**config.mk**
```make
export PLATFORM = ihp-sg13g2
export DESIGN_NAME = apb_uart_rx_slave_flat
export DESIGN_NICKNAME = d
export VERILOG_FILES = /design/src/rtl/apb_uart_rx_slave_pkg.sv /design/src/rtl/apb_uart_rx_slave_if.sv /design/src/rtl/apb_uart_rx_slave_rx_core.sv /design/src/rtl/apb_uart_rx_slave.sv /design/src/flat_wrapper.sv
export SDC_FILE = /design/constraint.sdc
export NUM_CORES = 1
export LEC_CHECK = 0
export ABC_AREA = 1
export BUFFER_PORTS_ARGS = -buffer_cell sg13g2_buf_2
export CAP_MARGIN = 15
export CORE_AREA = 18 18 158 119
export CTS_CLUSTER_DIAMETER = 50
export DETAILED_ROUTE_END_ITERATION = 8
export DIE_AREA = 0 0 176 137
export PLACE_DENSITY = 0.88
export SETUP_SLACK_MARGIN = 0.02
export SLEW_MARGIN = 10
export SYNTH_ARGS = -nofsm -noshare
export SYNTH_HDL_FRONTEND = slang
export SYNTH_SLANG_ARGS = --single-unit
```
**constraint.sdc**
```tcl
create_clock -name pclk -period 1.74 [get_ports pclk]
set_input_delay 0.261 -clock pclk [delete_from_list [all_inputs] [get_ports pclk]]
set_output_delay 0.261 -clock pclk [all_outputs]
set_load 0.03 [all_outputs]
```
**src/rtl/apb_uart_rx_slave_pkg.sv**
```systemverilog
// Shared definitions for the APB UART receive slave.
//   - register byte offsets (RXDATA, STATUS, CTRL)
//   - STATUS / CTRL bit positions
//   - receive FSM state encoding
package apb_uart_pkg;

  localparam logic [4:0] RXDATA_OFF = 5'h00;
  localparam logic [4:0] STATUS_OFF = 5'h04;
  localparam logic [4:0] CTRL_OFF   = 5'h08;

  // STATUS bits; count occupies [7:4]
  localparam int ST_NOT_EMPTY = 0;
  localparam int ST_FULL      = 1;
  localparam int ST_OVERFLOW  = 2;
  localparam int ST_FRAME_ERR = 3;
  localparam int ST_COUNT_LSB = 4;

  // CTRL bits; the two clear bits are write-only strobes
  localparam int CTRL_RX_EN    = 0;
  localparam int CTRL_IRQ_EN   = 1;
  localparam int CTRL_CLR_OVF  = 2;
  localparam int CTRL_CLR_FERR = 3;

  typedef enum logic [1:0] {
    RX_IDLE  = 2'd0,
    RX_START = 2'd1,
    RX_DATA  = 2'd2,
    RX_STOP  = 2'd3
  } rx_state_e;

endpackage

```
**src/rtl/apb_uart_rx_slave_if.sv**
```systemverilog
// APB bus bundle for the UART receive slave.
// Handshake: a transfer starts with a setup cycle (psel=1, penable=0), then
// access cycles (psel=1, penable=1) held by the master until the slave returns
// pready=1 for exactly one cycle; prdata and pslverr are only meaningful in
// that pready cycle.
//   master modport: drives psel/penable/pwrite/paddr/pwdata
//   slave modport : drives prdata/pready/pslverr
interface apb_uart_rx_slave_if;
  logic        psel;
  logic        penable;
  logic        pwrite;
  logic [4:0]  paddr;
  logic [31:0] pwdata;
  logic [31:0] prdata;
  logic        pready;
  logic        pslverr;

  modport master (
    output psel, penable, pwrite, paddr, pwdata,
    input  prdata, pready, pslverr
  );

  modport slave (
    input  psel, penable, pwrite, paddr, pwdata,
    output prdata, pready, pslverr
  );
endinterface

```
**src/rtl/apb_uart_rx_slave_rx_core.sv**
```systemverilog
// UART 8N1 deserialiser: two-flop synchroniser, bit timer, receive FSM.
// Ports:
//   clk, rst      clock, synchronous active-high reset
//   rx            raw serial line (idle high)
//   rx_en         receiver enable; dropping it aborts any frame in progress
//   rx_byte       last assembled byte (valid with rx_valid)
//   rx_valid      1-cycle pulse: good stop bit seen
//   rx_frame_err  1-cycle pulse: stop bit was low, byte discarded
module uart_rx_core
  import apb_uart_pkg::*;
#(
  parameter int CLKS_PER_BIT = 10417
) (
  input  logic       clk,
  input  logic       rst,
  input  logic       rx,
  input  logic       rx_en,
  output logic [7:0] rx_byte,
  output logic       rx_valid,
  output logic       rx_frame_err
);

  localparam int CNT_W = $clog2(CLKS_PER_BIT);
  localparam logic [CNT_W-1:0] HALF_LAST = CNT_W'(CLKS_PER_BIT / 2 - 1);
  localparam logic [CNT_W-1:0] FULL_LAST = CNT_W'(CLKS_PER_BIT - 1);

  logic             rx_meta;
  logic             rx_sync;
  rx_state_e        state;
  rx_state_e        state_next;
  logic [CNT_W-1:0] cnt;
  logic [2:0]       bit_idx;
  logic [7:0]       shift;
  logic             half_tick;
  logic             bit_tick;

  // Synchroniser resets to the idle level so reset never looks like a start bit
  always_ff @(posedge clk) begin
    if (rst) begin
      rx_meta <= 1'b1;
      rx_sync <= 1'b1;
    end else begin
      rx_meta <= rx;
      rx_sync <= rx_meta;
    end
  end

  assign half_tick = (cnt == HALF_LAST);
  assign bit_tick  = (cnt == FULL_LAST);

  // State register
  always_ff @(posedge clk) begin
    if (rst) state <= RX_IDLE;
    else     state <= state_next;
  end

  // Next-state logic
  always_comb begin
    state_next = state;
    if (!rx_en) begin
      state_next = RX_IDLE;
    end else begin
      case (state)
        RX_IDLE:  if (!rx_sync) state_next = RX_START;
        RX_START: if (half_tick) state_next = rx_sync ? RX_IDLE : RX_DATA;
        RX_DATA:  if (bit_tick && bit_idx == 3'd7) state_next = RX_STOP;
        RX_STOP:  if (bit_tick) state_next = RX_IDLE;
        default:  state_next = RX_IDLE;
      endcase
    end
  end

  // Bit timer restarts on every state change and on every bit boundary, so
  // after the half-bit start check all samples land mid-bit.
  always_ff @(posedge clk) begin
    if (rst) begin
      cnt     <= '0;
      bit_idx <= '0;
      shift   <= '0;
    end else begin
      if (state == RX_IDLE || state_next != state || bit_tick) cnt <= '0;
      else                                                    cnt <= cnt + CNT_W'(1);

      if (state != RX_DATA)  bit_idx <= '0;
      else if (bit_tick)     bit_idx <= bit_idx + 3'd1;

      if (state == RX_DATA && bit_tick) shift <= {rx_sync, shift[7:1]};
    end
  end

  // Outputs
  always_comb begin
    rx_byte      = shift;
    rx_valid     = 1'b0;
    rx_frame_err = 1'b0;
    if (state == RX_STOP && bit_tick && rx_en) begin
      rx_valid     = rx_sync;
      rx_frame_err = !rx_sync;
    end
  end

endmodule

```
**src/rtl/apb_uart_rx_slave.sv**
```systemverilog
// APB slave exposing a UART receiver through a small byte FIFO.
// Ports:
//   pclk, Reset  clock, synchronous active-high reset
//   apb          APB slave bundle (psel/penable/pwrite/paddr/pwdata in,
//                prdata/pready/pslverr out)
//   rx           serial input, 8N1, LSB first
//   rx_irq       level interrupt: FIFO non-empty and CTRL.irq_en
// Registers: 0x00 RXDATA (RO, pops), 0x04 STATUS (RO), 0x08 CTRL (RW).
module apb_uart_rx_slave
  import apb_uart_pkg::*;
#(
  parameter int CLKS_PER_BIT = 10417,
  parameter int FIFO_DEPTH   = 4
) (
  input  logic                pclk,
  input  logic                Reset,
  apb_uart_rx_slave_if.slave  apb,
  input  logic                rx,
  output logic                rx_irq
);

  localparam int AW = $clog2(FIFO_DEPTH);
  localparam int CW = $clog2(FIFO_DEPTH + 1);

  logic [7:0]    mem [FIFO_DEPTH];
  logic [AW-1:0] wr_ptr;
  logic [AW-1:0] rd_ptr;
  logic [CW-1:0] count;
  logic          full;
  logic          not_empty;

  logic          rx_en;
  logic          irq_en;
  logic          overflow;
  logic          frame_err;

  logic [7:0]    rx_byte;
  logic          rx_valid;
  logic          rx_frame_err;

  logic          access;
  logic [4:0]    off;
  logic          sel_rxdata;
  logic          sel_status;
  logic          sel_ctrl;
  logic          pop;
  logic          push;
  logic          ovf_set;
  logic          ctrl_wr;
  logic [31:0]   resp_data;
  logic          resp_err;

  // Address LSBs and upper write-data bits carry no meaning here
  logic unused_bits;
  assign unused_bits = ^{apb.paddr[1:0], apb.pwdata[31:4]};

  uart_rx_core #(.CLKS_PER_BIT(CLKS_PER_BIT)) u_core (
    .clk          (pclk),
    .rst          (Reset),
    .rx           (rx),
    .rx_en        (rx_en),
    .rx_byte      (rx_byte),
    .rx_valid     (rx_valid),
    .rx_frame_err (rx_frame_err)
  );

  assign full      = (count == CW'(FIFO_DEPTH));
  assign not_empty = (count != '0);
  assign rx_irq    = not_empty & irq_en;

  // The first access-phase cycle is the only one that acts; the registered
  // pready then masks the following cycle so nothing happens twice.
  assign access     = apb.psel & apb.penable & ~apb.pready;
  assign off        = {apb.paddr[4:2], 2'b00};
  assign sel_rxdata = (off == RXDATA_OFF);
  assign sel_status = (off == STATUS_OFF);
  assign sel_ctrl   = (off == CTRL_OFF);

  assign pop     = access & ~apb.pwrite & sel_rxdata & not_empty;
  // A pop in the same cycle frees a slot, so a push into a full FIFO still lands
  assign push    = rx_valid & (~full | pop);
  assign ovf_set = rx_valid & full & ~pop;
  assign ctrl_wr = access & apb.pwrite & sel_ctrl;

  always_comb begin
    resp_data = '0;
    resp_err  = 1'b0;
    if (apb.pwrite) begin
      resp_err = ~sel_ctrl;
    end else if (sel_rxdata) begin
      resp_err = ~not_empty;
      if (not_empty) resp_data = {24'd0, mem[rd_ptr]};
    end else if (sel_status) begin
      resp_data[ST_NOT_EMPTY]               = not_empty;
      resp_data[ST_FULL]                    = full;
      resp_data[ST_OVERFLOW]                = overflow;
      resp_data[ST_FRAME_ERR]               = frame_err;
      resp_data[ST_COUNT_LSB +: 4]          = 4'(count);
    end else if (sel_ctrl) begin
      resp_data[CTRL_RX_EN]  = rx_en;
      resp_data[CTRL_IRQ_EN] = irq_en;
    end else begin
      resp_err = 1'b1;
    end
  end

  // APB response: one-cycle registered pready with data/error alongside
  always_ff @(posedge pclk) begin
    if (Reset) begin
      apb.pready  <= 1'b0;
      apb.prdata  <= '0;
      apb.pslverr <= 1'b0;
    end else begin
      apb.pready  <= access;
      apb.prdata  <= access ? resp_data : 32'd0;
      apb.pslverr <= access & resp_err;
    end
  end

  // FIFO storage needs no reset; pointers and count define its contents
  always_ff @(posedge pclk) begin
    if (push) mem[wr_ptr] <= rx_byte;
  end

  always_ff @(posedge pclk) begin
    if (Reset) begin
      wr_ptr <= '0;
      rd_ptr <= '0;
      count  <= '0;
    end else begin
      if (push) wr_ptr <= wr_ptr + AW'(1);
      if (pop)  rd_ptr <= rd_ptr + AW'(1);
      case ({push, pop})
        2'b10:   count <= count + CW'(1);
        2'b01:   count <= count - CW'(1);
        default: count <= count;
      endcase
    end
  end

  // Control and sticky status; a same-cycle set beats a clear
  always_ff @(posedge pclk) begin
    if (Reset) begin
      rx_en     <= 1'b1;
      irq_en    <= 1'b0;
      overflow  <= 1'b0;
      frame_err <= 1'b0;
    end else begin
      if (ctrl_wr) begin
        rx_en  <= apb.pwdata[CTRL_RX_EN];
        irq_en <= apb.pwdata[CTRL_IRQ_EN];
      end
      if (ovf_set)                                 overflow <= 1'b1;
      else if (ctrl_wr && apb.pwdata[CTRL_CLR_OVF]) overflow <= 1'b0;
      if (rx_frame_err)                              frame_err <= 1'b1;
      else if (ctrl_wr && apb.pwdata[CTRL_CLR_FERR]) frame_err <= 1'b0;
    end
  end

endmodule

```
**src/flat_wrapper.sv**
```systemverilog
// flat-port wrapper written by rule: the top's interface ports become plain ports
module apb_uart_rx_slave_flat import apb_uart_pkg::*;
#(
  parameter int CLKS_PER_BIT = 10417,
  parameter int FIFO_DEPTH   = 4
)
  (pclk, Reset, rx, rx_irq, apb_psel, apb_penable, apb_pwrite, apb_paddr, apb_pwdata, apb_prdata, apb_pready, apb_pslverr);
  apb_uart_rx_slave_if apb_i ();
  input  logic pclk;
  input  logic Reset;
  input  logic rx;
  output logic rx_irq;
  input wire logic [$bits(apb_i.psel)-1:0] apb_psel;
  input wire logic [$bits(apb_i.penable)-1:0] apb_penable;
  input wire logic [$bits(apb_i.pwrite)-1:0] apb_pwrite;
  input wire logic [$bits(apb_i.paddr)-1:0] apb_paddr;
  input wire logic [$bits(apb_i.pwdata)-1:0] apb_pwdata;
  output wire logic [$bits(apb_i.prdata)-1:0] apb_prdata;
  output wire logic [$bits(apb_i.pready)-1:0] apb_pready;
  output wire logic [$bits(apb_i.pslverr)-1:0] apb_pslverr;
  assign apb_i.psel = apb_psel;
  assign apb_i.penable = apb_penable;
  assign apb_i.pwrite = apb_pwrite;
  assign apb_i.paddr = apb_paddr;
  assign apb_i.pwdata = apb_pwdata;
  assign apb_prdata = apb_i.prdata;
  assign apb_pready = apb_i.pready;
  assign apb_pslverr = apb_i.pslverr;
  apb_uart_rx_slave #(.CLKS_PER_BIT(CLKS_PER_BIT), .FIFO_DEPTH(FIFO_DEPTH)) u_core (.pclk(pclk), .Reset(Reset), .apb(apb_i), .rx(rx), .rx_irq(rx_irq));
endmodule
```
# After elaboration in Yosys (flattened, before gate mapping)
# Memories as Yosys holds them, arrays and structs flattened. A register that Yosys moved wholly into a read port is not among the register bits.
# Cells that the tools add are included.
# Widths: inputs -> output; s select.
[word_totals]
ff_bits = 74
ram_bits = 32
out_inout_bits = 35
elab_cells = 104
memories = 1
[op_classes]
add_sub_neg = 6
n_eq_ne = 13
n_mux = 27
bitwise = 21
n_reduce_logical = 19
[memory_table]
columns = ["name", "words", "word_bits", "rd", "rd_ports_with_merged_regs", "wr", "line_no", "rtl"]
rows = [
  ["u_core.mem", 4, 8, 1, 1, 1, "apb_uart_rx_slave.sv:25", "logic [7:0] mem [FIFO_DEPTH];"],
]
[op_table]
columns = ["cell", "n"]
rows = [
  ["$mux 2", 10],
  ["$mux 8", 2],
  ["$add 14x1->14 const B", 1],
  ["$eq 14x13->1 const B", 1],
  ["$eq 14x14->1 const B", 1],
  ["$and 1x1->1", 12],
  ["$mux 1", 12],
  ["$not 1->1", 8],
  ["$pmux 2 s4", 1],
  ["$add 3x1->3 const B", 2],
  ["$eq 2x2->1 const B", 3],
  ["$eq 3x3->1 const B", 2],
  ["$logic_and 1x1->1", 6],
  ["$pmux 3 s2", 1],
  ["$reduce_bool 2->1", 3],
  ["$logic_not 5->1", 1],
  ["$mux 5", 1],
  ["$add 2x1->2 const B", 2],
  ["$eq 2x1->1 const B", 2],
  ["$reduce_or 2->1", 2],
  ["$reduce_or 4->1", 1],
  ["$eq 3x1->1 const B", 1],
  ["$eq 3x2->1 const B", 1],
  ["$reduce_bool 3->1", 1],
  ["8 further kinds", 9],
]

# Depth between registers and ports, before layout
# Gate-level depths: netlist of run 1.
[depth]
word_depth = 9
depth_mapped = 13

# By module
# A second synthesis of run 1 with hierarchy kept.
[unflattened]
hier_cells = 512
hier_area_um2 = 7585.9
[by_module_without_submodules]
columns = ["mod", "n_inst", "cells_per_inst", "area_each_um2", "seq_area_each_um2"]
rows = [
  ["apb_uart_rx_slave", 1, 326, 4911.5, 2694.4],
  ["uart_rx_core", 1, 186, 2674.4, 1420.7],
]

# Worst setup path before layout of run 1
# Ideal clock, no wire load.
[synth_timing]
path_kind = "register -> register"
start = "register u_core.u_core.cnt[5]"
end = "register u_core.u_core.cnt[10]"
setup_time_ps = 120
t_arrival_ps = 1198
t_required_ps = 1620
setup_slack_ps = 422
stages_incl_launch_ff = 14
path_buffers = 1
synth_period_minus_slack_ps = 1318
cell_sequence = "dfrbpq_1 inv_2 nor2_1 nand2_1 nor2_2 nand2_2 nor2_2 nand2_1 nand3_1 nand2_2 nand2_1 nand3_1 buf_4 nor2_2"
[synth_between]
elab_chain_len = 9
[synth_lines]
columns = ["element", "line_no", "rtl"]
rows = [
  ["from (decl)", "apb_uart_rx_slave_rx_core.sv:31", "logic [CNT_W-1:0] cnt;"],
  ["from (signal assigned)", "apb_uart_rx_slave_rx_core.sv:82", "else cnt <= cnt + CNT_W'(1);"],
  ["$eq 14x14->1", "apb_uart_rx_slave_rx_core.sv:49", "assign bit_tick = (cnt == FULL_LAST);"],
  ["$logic_and 1x1->1", "apb_uart_rx_slave_rx_core.sv:66", "RX_DATA: if (bit_tick && bit_idx == 3'd7) state_next = RX_STOP;"],
  ["$mux 2", "apb_uart_rx_slave_rx_core.sv:66", ""],
  ["$pmux 2 s4", "apb_uart_rx_slave_rx_core.sv:63", "case (state)"],
  ["$mux 2", "apb_uart_rx_slave_rx_core.sv:60", "if (!rx_en) begin"],
  ["$ne 2x2->1", "apb_uart_rx_slave_rx_core.sv:81", "if (state == RX_IDLE || state_next != state || bit_tick) cnt <= '0;"],
  ["$logic_or 1x1->1 (2 in series)", "apb_uart_rx_slave_rx_core.sv:81", ""],
  ["$reduce_or 2->1 (no line)", "-", ""],
]
# Parallel ways exist; a longest one is shown, timed or not.
# A chain may end at the register's enable or synchronous reset.

# Worst setup path after layout of run 1
[layout_timing]
start = "register u_core.u_core.cnt[5]"
end = "memory u_core.mem[0][4]"
[layout_between]
elab_chain_len = 7
[layout_lines]
columns = ["element", "line_no", "rtl"]
rows = [
  ["$eq 14x14->1", "apb_uart_rx_slave_rx_core.sv:49", ""],
  ["$logic_and 1x1->1 (2 in series)", "apb_uart_rx_slave_rx_core.sv:96", "if (state == RX_STOP && bit_tick && rx_en) begin"],
  ["$mux 1", "apb_uart_rx_slave_rx_core.sv:96", ""],
  ["$and 1x1->1", "apb_uart_rx_slave.sv:81", "assign push = rx_valid & (~full | pop);"],
  ["$mux 1", "apb_uart_rx_slave.sv:122", "if (push) mem[wr_ptr] <= rx_byte;"],
  ["$mux 1 (implied by the code)", "apb_uart_rx_slave.sv:122", ""],
  ["to (decl)", "apb_uart_rx_slave.sv:25", ""],
]
# No other way between the ends.

==> flow_summary.yaml, run 1 <==
die:
  dieArea_mm2: 0.0241
  start_util_pct: 54.7
  nWellTaps: 0
  die_h_um: 137
  die_width_um: 176
  core_mm2: 0.0137
  io_pins: 78
  rows: 26
worst_setup_path:
  startpoint_type: "register"
  critPathTopFamily: "simple AND/OR/NAND/NOR gates"
  crit_slowest_cell: "dfrbpq_1"
  worstPathArrival_ns: 1.75
  end_kind: "register"
  crit_path_max_fanout: 8
  cpPeakStageDelay_ns: 0.22
  critPathKind: "register to register"
  required_ns: 1.90
  worst-path-buf-inv: 3
  path_cells: "inv_2, nor2_1, nand2_1, nor2_2, nand2_2, nor4_2, nand2_2, inv_2, nand3_1, buf_2, o21ai_1"
timing:
  drv_slew: 0
  hold_viol: 0
  period_share_pct: 91.6
  setup_viol: 0
  fanout_violations: 1
  fin_tns_setup_ns: 0
  worstMarginPinSlew_ns: 0.302
  skew_ns: 0.00578
  final.min_clock_period_ns: 1.59
  max_freq_mhz: 628
  max-slew-margin-rel_pct: 87.9
  whs_ns: 0.127
layout:
  layout.nets: 666
  finish.utilization_pct: 66.8
  layout_common_cells: "dfrbpq_1 (84), tiehi (84), nand2_1 (72), o21ai_1 (66), inv_1 (65)"
  drive_gt1_share_pct: 11.7
  area_growth_pct: 22.1
  fillers: 638
  diodes: 0
place:
  port_buffers: 23
  place.gp.congestion: 0.485
  dpl.hpwl_um: 9960
synth:
  syn_inst: 487
  synth.cell_area_mm2: 0.00751
  synth_seq_cells: 84
  syn_area_per_cell_um2: 15.4
  seq_area_frac_synth_pct: 54.8
  ys_types: 26
  synth_warnings: 1
global_route:
  antenna_found_initial: 0
  grtUsageTotal_pct: 7.88
  grt_max_degree: 17
  grt_pass1_vias: 3452
  grt.overflow.total: 0
  grt_pass1_wl_um: 21800
clock_network:
  clk-insertion-delay-late_ns: 0.29
  cts_tree: "done"
  htreeDepth: 4
  cts_sinks: 84
  cts_buffers: 17
  root_buffer: "buf_8"
  clock_path_buffers: 2
  cts.clk_slew.worst_paths_ns: 0.03
drt:
  wire_per_inst_um: 21.7
  ant_nets: 0
  post-route-drc-count: 0
  num_vias: 3481
  drt-initial-drc-count: 297
  wirelength_um: 13800
  drt_pre_antenna_iters: 5
  via_per_inst: 5.50
job:
  drv_cap: 0
status:
  violations: "max-fanout violations"
  status: "finished, violations left"
min_path:
  worst_hold_path_type: "primary input to register"
power_and_ir_drop:
  vdd_drop_max_mv: 7.75
  power.density_mw_per_mm2: 517
  p_leak_nw: 339
flip-flops by register name, summed over array words and instances, names as in the netlist, named ones only:
register	cells
u_core.mem	32
u_core.u_core.cnt	14
u_core.apb.prdata	8
u_core.u_core.rx_byte	8
u_core.count	3
u_core.u_core.bit_idx	3
u_core.rd_ptr	2
u_core.u_core.state	2
u_core.wr_ptr	2
u_core.apb.pready	1
u_core.apb.pslverr	1
u_core.frame_err	1
u_core.irq_en	1
u_core.overflow	1
u_core.rx_en	1
u_core.u_core.rx_meta	1
u_core.u_core.rx_sync	1
report_power, final:
part / internal [mW] / total, mW / switching (mW)
Clock: 1.39 / 2.02 / 0.628
Sequential: 2.61 / 2.62 / 0.00318
Combinational: 0.0176 / 0.104 / 0.0866
cell usage after synthesis:
| master | n | area (µm²) |
|---|---|---|
| inv_1 | 53 | 288 |
| nor2_2 | 15 | 163 |
| buf_1 | 31 | 225 |
| o21ai_1 | 66 | 599 |
| tiehi | 1 | 7.26 |
| nor4_1 | 3 | 32.7 |
| a21oi_1 | 41 | 372 |
| tielo | 1 | 7.26 |
| nor2b_1 | 7 | 63.5 |
| nor2_1 | 31 | 225 |
| nand3b_1 | 2 | 25.4 |
| xnor2_1 | 7 | 102 |
| buf_4 | 8 | 116 |
| a22oi_1 | 1 | 10.8 |
| nand2_2 | 6 | 65.3 |
| and3_1 | 1 | 12.7 |
| nor3_2 | 2 | 32.7 |
| nand2b_1 | 12 | 109 |
| nand4_1 | 3 | 32.7 |
| nor4_2 | 2 | 43.5 |
| nand2_1 | 72 | 523 |
| dfrbpq_1 | 84 | 4120 |
| inv_4 | 2 | 21.8 |
| nor3_1 | 15 | 136 |
| nand3_1 | 18 | 163 |
| inv_2 | 3 | 21.8 |
worst reg2reg max path, delay by kind of cell, from the launching register on:
kind | cells | stage delay, ns
AND/OR/NAND/NOR | 7 | 0.83
buffers and inverters | 3 | 0.30
flip-flops | 1 | 0.22
AO/OA/AOI/OAI | 1 | 0.10
final timing paths:
check	from	endpoint	slack, ns	cells past startpoint
max	u_core.u_core.cnt[5]	u_core.mem[0][4]	0.15	11
min	rx	u_core.u_core.rx_meta	0.13	2
max reg2reg	u_core.u_core.cnt[5]	u_core.mem[0][4]	0.15	11
min reg2reg	u_core.u_core.rx_meta	u_core.u_core.rx_sync	0.27	1
per-stage QoR:
step	cells	total power [mW]	area, µm²	setup slack [ns]
finish	633	4.74	9170	0.147
global route	633	4.87	9170	-0.0000748
CTS	630	4.76	9150	0.0962
detailed placement	601	2.74	8340	0.115
global placement	601	2.73	8340	0.177
floorplan	593	2.72	8280	0.422
layout make-up:
type                    instances  area, µm²  area share [%]
flip-flops and latches         84       4120            44.9
multi-input cells             304       2710            29.5
tie cells                     108        784            8.54
clock buffers                  17        749            8.17
repair buffers                 50        417            4.55
inverters                      58        332            3.62
clock inverters                12       65.3           0.712
per-layer routing:
| metal | routed length, µm | global-route usage (%) |
|---|---|---|
| Metal4 | 767 | 0.351 |
| Metal3 | 5900 | 12.3 |
| Metal5 | 52 | 0 |
| Metal2 | 7040 | 19.7 |
cell families (layout without fill, tap and decap cells):
family	after synthesis	after routing	share of synthesized area [%]
simple gates	189	189	21.7
compound gates	108	108	13.1
buf+inv	97	137	8.96
flops	84	84	54.8
xor+xnor	7	7	1.35
other cells	2	108	0.193
timing repair:
item,in CTS,in global routing
hold buffers,0,0
setup endpoints to repair,0,18
resized for setup,0,1
setup buffers,0,3
(Power assumes the default switching activity.)
==> run 2, diff against run 1 <==
CELL_PAD_IN_SITES_DETAIL_PLACEMENT = 1   (was unset)
CELL_PAD_IN_SITES_GLOBAL_PLACEMENT = 2   (was unset)
CORE_AREA = 18 18 192 143   (was 18 18 158 119)
DIE_AREA = 0 0 210 161   (was 0 0 176 137)
PLACE_DENSITY = 0.87   (was 0.88)
==> flow_summary.yaml, run 2 (synthesized netlist as in run 1, its figures left out) <==
layout:
  layout.nets: 672
  reg_top3: "u_core.mem x32, u_core.u_core.cnt x14"
  diodes: 0
  ff_latch_area_mm2: 0.00412
  finish.utilization_pct: 43.9
  area_growth_pct: 22.8
  layout_common_cells: "dfrbpq_1 (84), tiehi (84), nand2_1 (72), o21ai_1 (66), inv_1 (65)"
  largest_reg_flops: 32
  multi_input_area_mm2: 0.00273
  drive_gt1_share_pct: 11.7
  fillers: 1508
  regMostFlops: "u_core.mem"
die:
  io_pins: 78
  rows: 32
  core_mm2: 0.0210
  start_util_pct: 35.7
  die_width_um: 210
  nWellTaps: 0
  die_h_um: 161
  dieArea_mm2: 0.0338
worst_setup_path:
  required_ns: 1.90
  crit_path_max_fanout: 8
  end_kind: "register"
  path_cells: "inv_2, nor2_1, nand2_1, nor2_2, nand2_2, nor4_2, nand2_2, inv_2, nand3_1, buf_1, buf_2, o21ai_1"
  critPathKind: "register to register"
  regToRegSetupSlack_ns: 0.21
  startpoint_type: "register"
  worst-path-buf-inv: 4
  cpPeakStageDelay_ns: 0.24
  crit_slowest_cell: "dfrbpq_1"
  worstPathArrival_ns: 1.69
  critPathTopFamily: "simple AND/OR/NAND/NOR gates"
timing:
  max_freq_mhz: 654
  setup_viol: 0
  hold_viol: 0
  skew_ns: 0.00330
  drv_slew: 0
  fanout_violations: 1
  rsz0062_at_grt: "false"
  period_share_pct: 87.8
  max-slew-margin-rel_pct: 90.6
  fin_tns_setup_ns: 0
  final.min_clock_period_ns: 1.53
  worstMarginPinSlew_ns: 0.236
place:
  place.gp.congestion: 0.491
  port_buffers: 23
  dpl.hpwl_um: 11000
drt:
  drt-initial-drc-count: 114
  via_per_inst: 5.08
  drt_pre_antenna_iters: 4
  num_vias: 3244
  post-route-drc-count: 0
  wire_per_inst_um: 21.7
  ant_nets: 0
  wirelength_um: 13900
min_path:
  worst_hold_path_type: "primary input to register"
power_and_ir_drop:
  power.density_mw_per_mm2: 515
  power_mw: 4.75
  vdd_drop_max_mv: 5.52
  p_leak_nw: 710
clock_network:
  cts.clk_slew.worst_paths_ns: 0.03
  cts_buffers: 17
  cts_tree: "done"
  clk-insertion-delay-late_ns: 0.30
  htreeDepth: 4
  cts_sinks: 84
  ctsHoldBuffers: 0
  root_buffer: "buf_8"
  clock_path_buffers: 2
job:
  drv_cap: 0
global_route:
  grt.overflow.total: 0
  grt_pass1_vias: 3476
  grt_pass1_wl_um: 21800
  grt_max_degree: 17
  antenna_found_initial: 0
  grtUsageTotal_pct: 5.65
status:
  violations: "max-fanout violations"
  status: "finished, violations left"
-- run 2: changes by cell type in the layout (fill, tap and decap cells not counted), sizes merged --
| cell | delta |
|---|---|
| buf | +6 |
-- run 2: layout make-up --
type	instances	area share (%)
flip-flops and latches	84	44.6
inverters	58	3.60
repair buffers	56	4.97
clock inverters	12	0.708
multi-input cells	304	29.5
tie cells	108	8.49
clock buffers	17	8.12
-- run 2: worst paths after layout --
path | endpoint | startpoint | depth (start not counted)
setup reg to reg | u_core.mem[0][2] | u_core.u_core.cnt[5] | 12
hold reg to reg | u_core.u_core.rx_sync | u_core.u_core.rx_meta | 1
hold / removal | u_core.u_core.rx_meta | rx | 2
setup / recovery | u_core.mem[0][2] | u_core.u_core.cnt[5] | 12
-- run 2: power by group --
part	internal, mW	switching [mW]
clock network	1.40	0.633
logic	0.0178	0.0857
registers	2.61	0.00329
-- run 2: routing by layer --
metal   wire (µm)  up-vias  track usage (%)
Metal4         57        0                0
Metal5          0        -                0
Metal1          -     1804                -
Metal2       7050     1428             13.1
Metal3       6750       12             9.83
-- run 2: stage by stage --
stage	hold slack [ns]	setup WS (ns)	instances	instance area (µm²)
after floorplan	0.253	0.422	593	8280
after global placement	0.256	0.146	604	8350
after detailed placement	0.260	0.0512	604	8350
after CTS	0.119	0.129	633	9160
after global routing	0.111	0.0392	639	9230
final	0.128	0.212	639	9230
-- run 2: worst reg2reg max path, delay by kind of cell, from the launching register on --
family	cells	stage delay, ns
DFF	1	0.24
buffers and inverters	4	0.40
and+or+nand+nor	7	0.65
AOI/OAI and AO/OA	1	0.11
-- run 2: timing repair --
item | 4_1_cts | 5_1_grt
gates resized for setup | 0 | 3
endpoints found under the setup margin | 0 | 9
setup buffers | 0 | 6
==> run 3, diff against run 2 <==
CORE_AREA = 18 18 190 142   (was 18 18 192 143)
CTS_BUF_LIST = sg13g2_buf_4 sg13g2_buf_8   (was unset)
DIE_AREA = 0 0 208 160   (was 0 0 210 161)
PLACE_DENSITY = 0.81   (was 0.87)
==> flow_summary.yaml, run 3 (synthesized netlist as in run 1, its figures left out) <==
status:
  status: "finished, violations left"
  violations: "max-fanout violations"
global_route:
  grt_max_degree: 17
  grt.overflow.total: 0
  grt_pass1_vias: 3562
  antenna_found_initial: 0
  grt_pass1_wl_um: 22000
  grtUsageTotal_pct: 5.85
power_and_ir_drop:
  vdd_drop_max_mv: 8.28
  p_clk_share_pct: 31.8
  switching_power_uw: 620
  power.density_mw_per_mm2: 448
  p_int_mw: 3.36
  p_seq_share_pct: 65.7
  combPwrFrac_pct: 2.6
  swShare_pct: 15.6
  p_leak_nw: 707
timing:
  fin_tns_setup_ns: 0
  max-slew-margin-rel_pct: 87.4
  final.min_clock_period_ns: 1.55
  setup_viol: 0
  drv_slew: 0
  period_share_pct: 89.0
  whs_ns: 0.183
  worstMarginPinSlew_ns: 0.316
  skew_ns: 0.00630
  fanout_violations: 1
  max_freq_mhz: 646
  rsz0062_at_grt: "true"
  hold_viol: 0
layout:
  regMostFlops: "u_core.mem"
  drive_gt1_share_pct: 11.9
  area_growth_pct: 18.2
  layout_common_cells: "dfrbpq_1 (84), tiehi (84), nand2_1 (72), o21ai_1 (66), inv_1 (65)"
  diodes: 0
  layout.nets: 672
  largest_reg_flops: 32
  reg_top3: "u_core.mem x32, u_core.u_core.cnt x14"
  fillers: 1499
die:
  rows: 32
  nWellTaps: 0
  start_util_pct: 36.2
  die_h_um: 160
  dieArea_mm2: 0.0333
  io_pins: 78
  core_mm2: 0.0207
  die_width_um: 208
worst_setup_path:
  worstPathArrival_ns: 1.66
  path_cells: "inv_2, nor2_1, nand2_1, nor2_2, nand2_2, buf_2, nand2_1, nand2_1, nor2_1, nor3_1, nor2_1, nand3_1, buf_2, a21oi_1"
  cpPeakStageDelay_ns: 0.23
  crit_slowest_cell: "dfrbpq_1"
  regToRegSetupSlack_ns: 0.19
  startpoint_type: "register"
  required_ns: 1.85
  worst-path-buf-inv: 3
  crit_path_max_fanout: 8
  end_kind: "register"
  critPathKind: "register to register"
  critPathTopFamily: "simple AND/OR/NAND/NOR gates"
drt:
  via_per_inst: 5.14
  ant_nets: 0
  drt_pre_antenna_iters: 4
  wire_per_inst_um: 21.8
  post-route-drc-count: 0
  num_vias: 3284
  drt-initial-drc-count: 145
  wirelength_um: 13900
clock_network:
  cts_sinks: 84
  cts_buffers: 17
  cts_tree: "done"
  cts.clk_slew.worst_paths_ns: 0.03
  htreeDepth: 4
  clk-insertion-delay-late_ns: 0.23
  root_buffer: "buf_8"
  clock_path_buffers: 2
place:
  place.gp.congestion: 0.442
  port_buffers: 23
  dpl.hpwl_um: 11000
job:
  drv_cap: 0
min_path:
  worst_hold_path_type: "primary input to register"
==> run 3: changes by cell type in the layout (fill, tap and decap cells not counted), moves of 2 or more <==
cell    previous run  this run
buf_16            16         0
buf_1             30        27
buf_4              1         3
buf_8              1        17
==> run 3: layout make-up <==
class,count,area (µm²),area share (%)
Inverter,58,332,3.74
Tie cell,108,784,8.82
Multi-Input combinational cell,304,2710,30.5
Clock buffer,17,401,4.51
Clock inverter,12,65.3,0.735
Timing Repair Buffer,56,475,5.35
Sequential cell,84,4120,46.3
==> run 3: power groups by stage <==
| stage | logic [mW] | clock network (mW) | registers [mW] |
|---|---|---|---|
| finish | 0.102 | 1.27 | 2.62 |
| global route | 0.115 | 1.39 | 2.61 |
| CTS | 0.0961 | 1.31 | 2.61 |
| detailed placement | 0.0959 | 0 | 2.64 |
| global placement | 0.0946 | 0 | 2.64 |
| floorplan | 0.0822 | 0 | 2.64 |
==> run 3: worst register-to-register path: stages, from the launching register on <==
cell and delay, ns:
dfrbpq_1 0.23, inv_2 0.05, nor2_1 0.05, nand2_1 0.07, nor2_2 0.08, nand2_2 0.07, buf_2 0.12, nand2_1 0.04
nand2_1 0.07, nor2_1 0.08, nor3_1 0.04, nor2_1 0.07, nand3_1 0.17, buf_2 0.19, a21oi_1 0.09
==> run 3: repair_timing <==
item	CTS	global route
resized for setup	0	1
setup buffers	0	1
hold buffers	0	0
endpoints found under the hold margin	0	0
setup endpoints to repair	0	11
==> run 3: per-stage QoR <==
stage | worst slack (ns) | power (mW) | cell area (µm²) | utilization [%] | instances
floorplan | 0.422 | 2.72 | 8280 | - | 593
global placement | 0.129 | 2.74 | 8400 | 40.5 | 609
detailed placement | 0.119 | 2.74 | 8400 | 40.5 | 609
CTS | 0.117 | 4.02 | 8870 | 42.8 | 638
global route | 0.00434 | 4.12 | 8880 | 42.9 | 639
finish | 0.192 | 3.98 | 8880 | 42.9 | 639
==> run 3: layer usage <==
layer,wire length [µm],GRT usage [%],up-vias
Metal1,-,-,1806
Metal2,7180,13.1,1446
Metal3,6600,10.5,32
Metal4,124,0,0
Metal5,0,0,-
==> run 3: worst paths after layout <==
check	end	cells after the start	startpoint
hold reg to reg	u_core.mem[1][3]	2	u_core.mem[1][3]
setup reg to reg	u_core.u_core.cnt[13]	14	u_core.u_core.cnt[5]
setup / recovery	u_core.u_core.cnt[13]	14	u_core.u_core.cnt[5]
hold / removal	u_core.u_core.rx_meta	2	rx
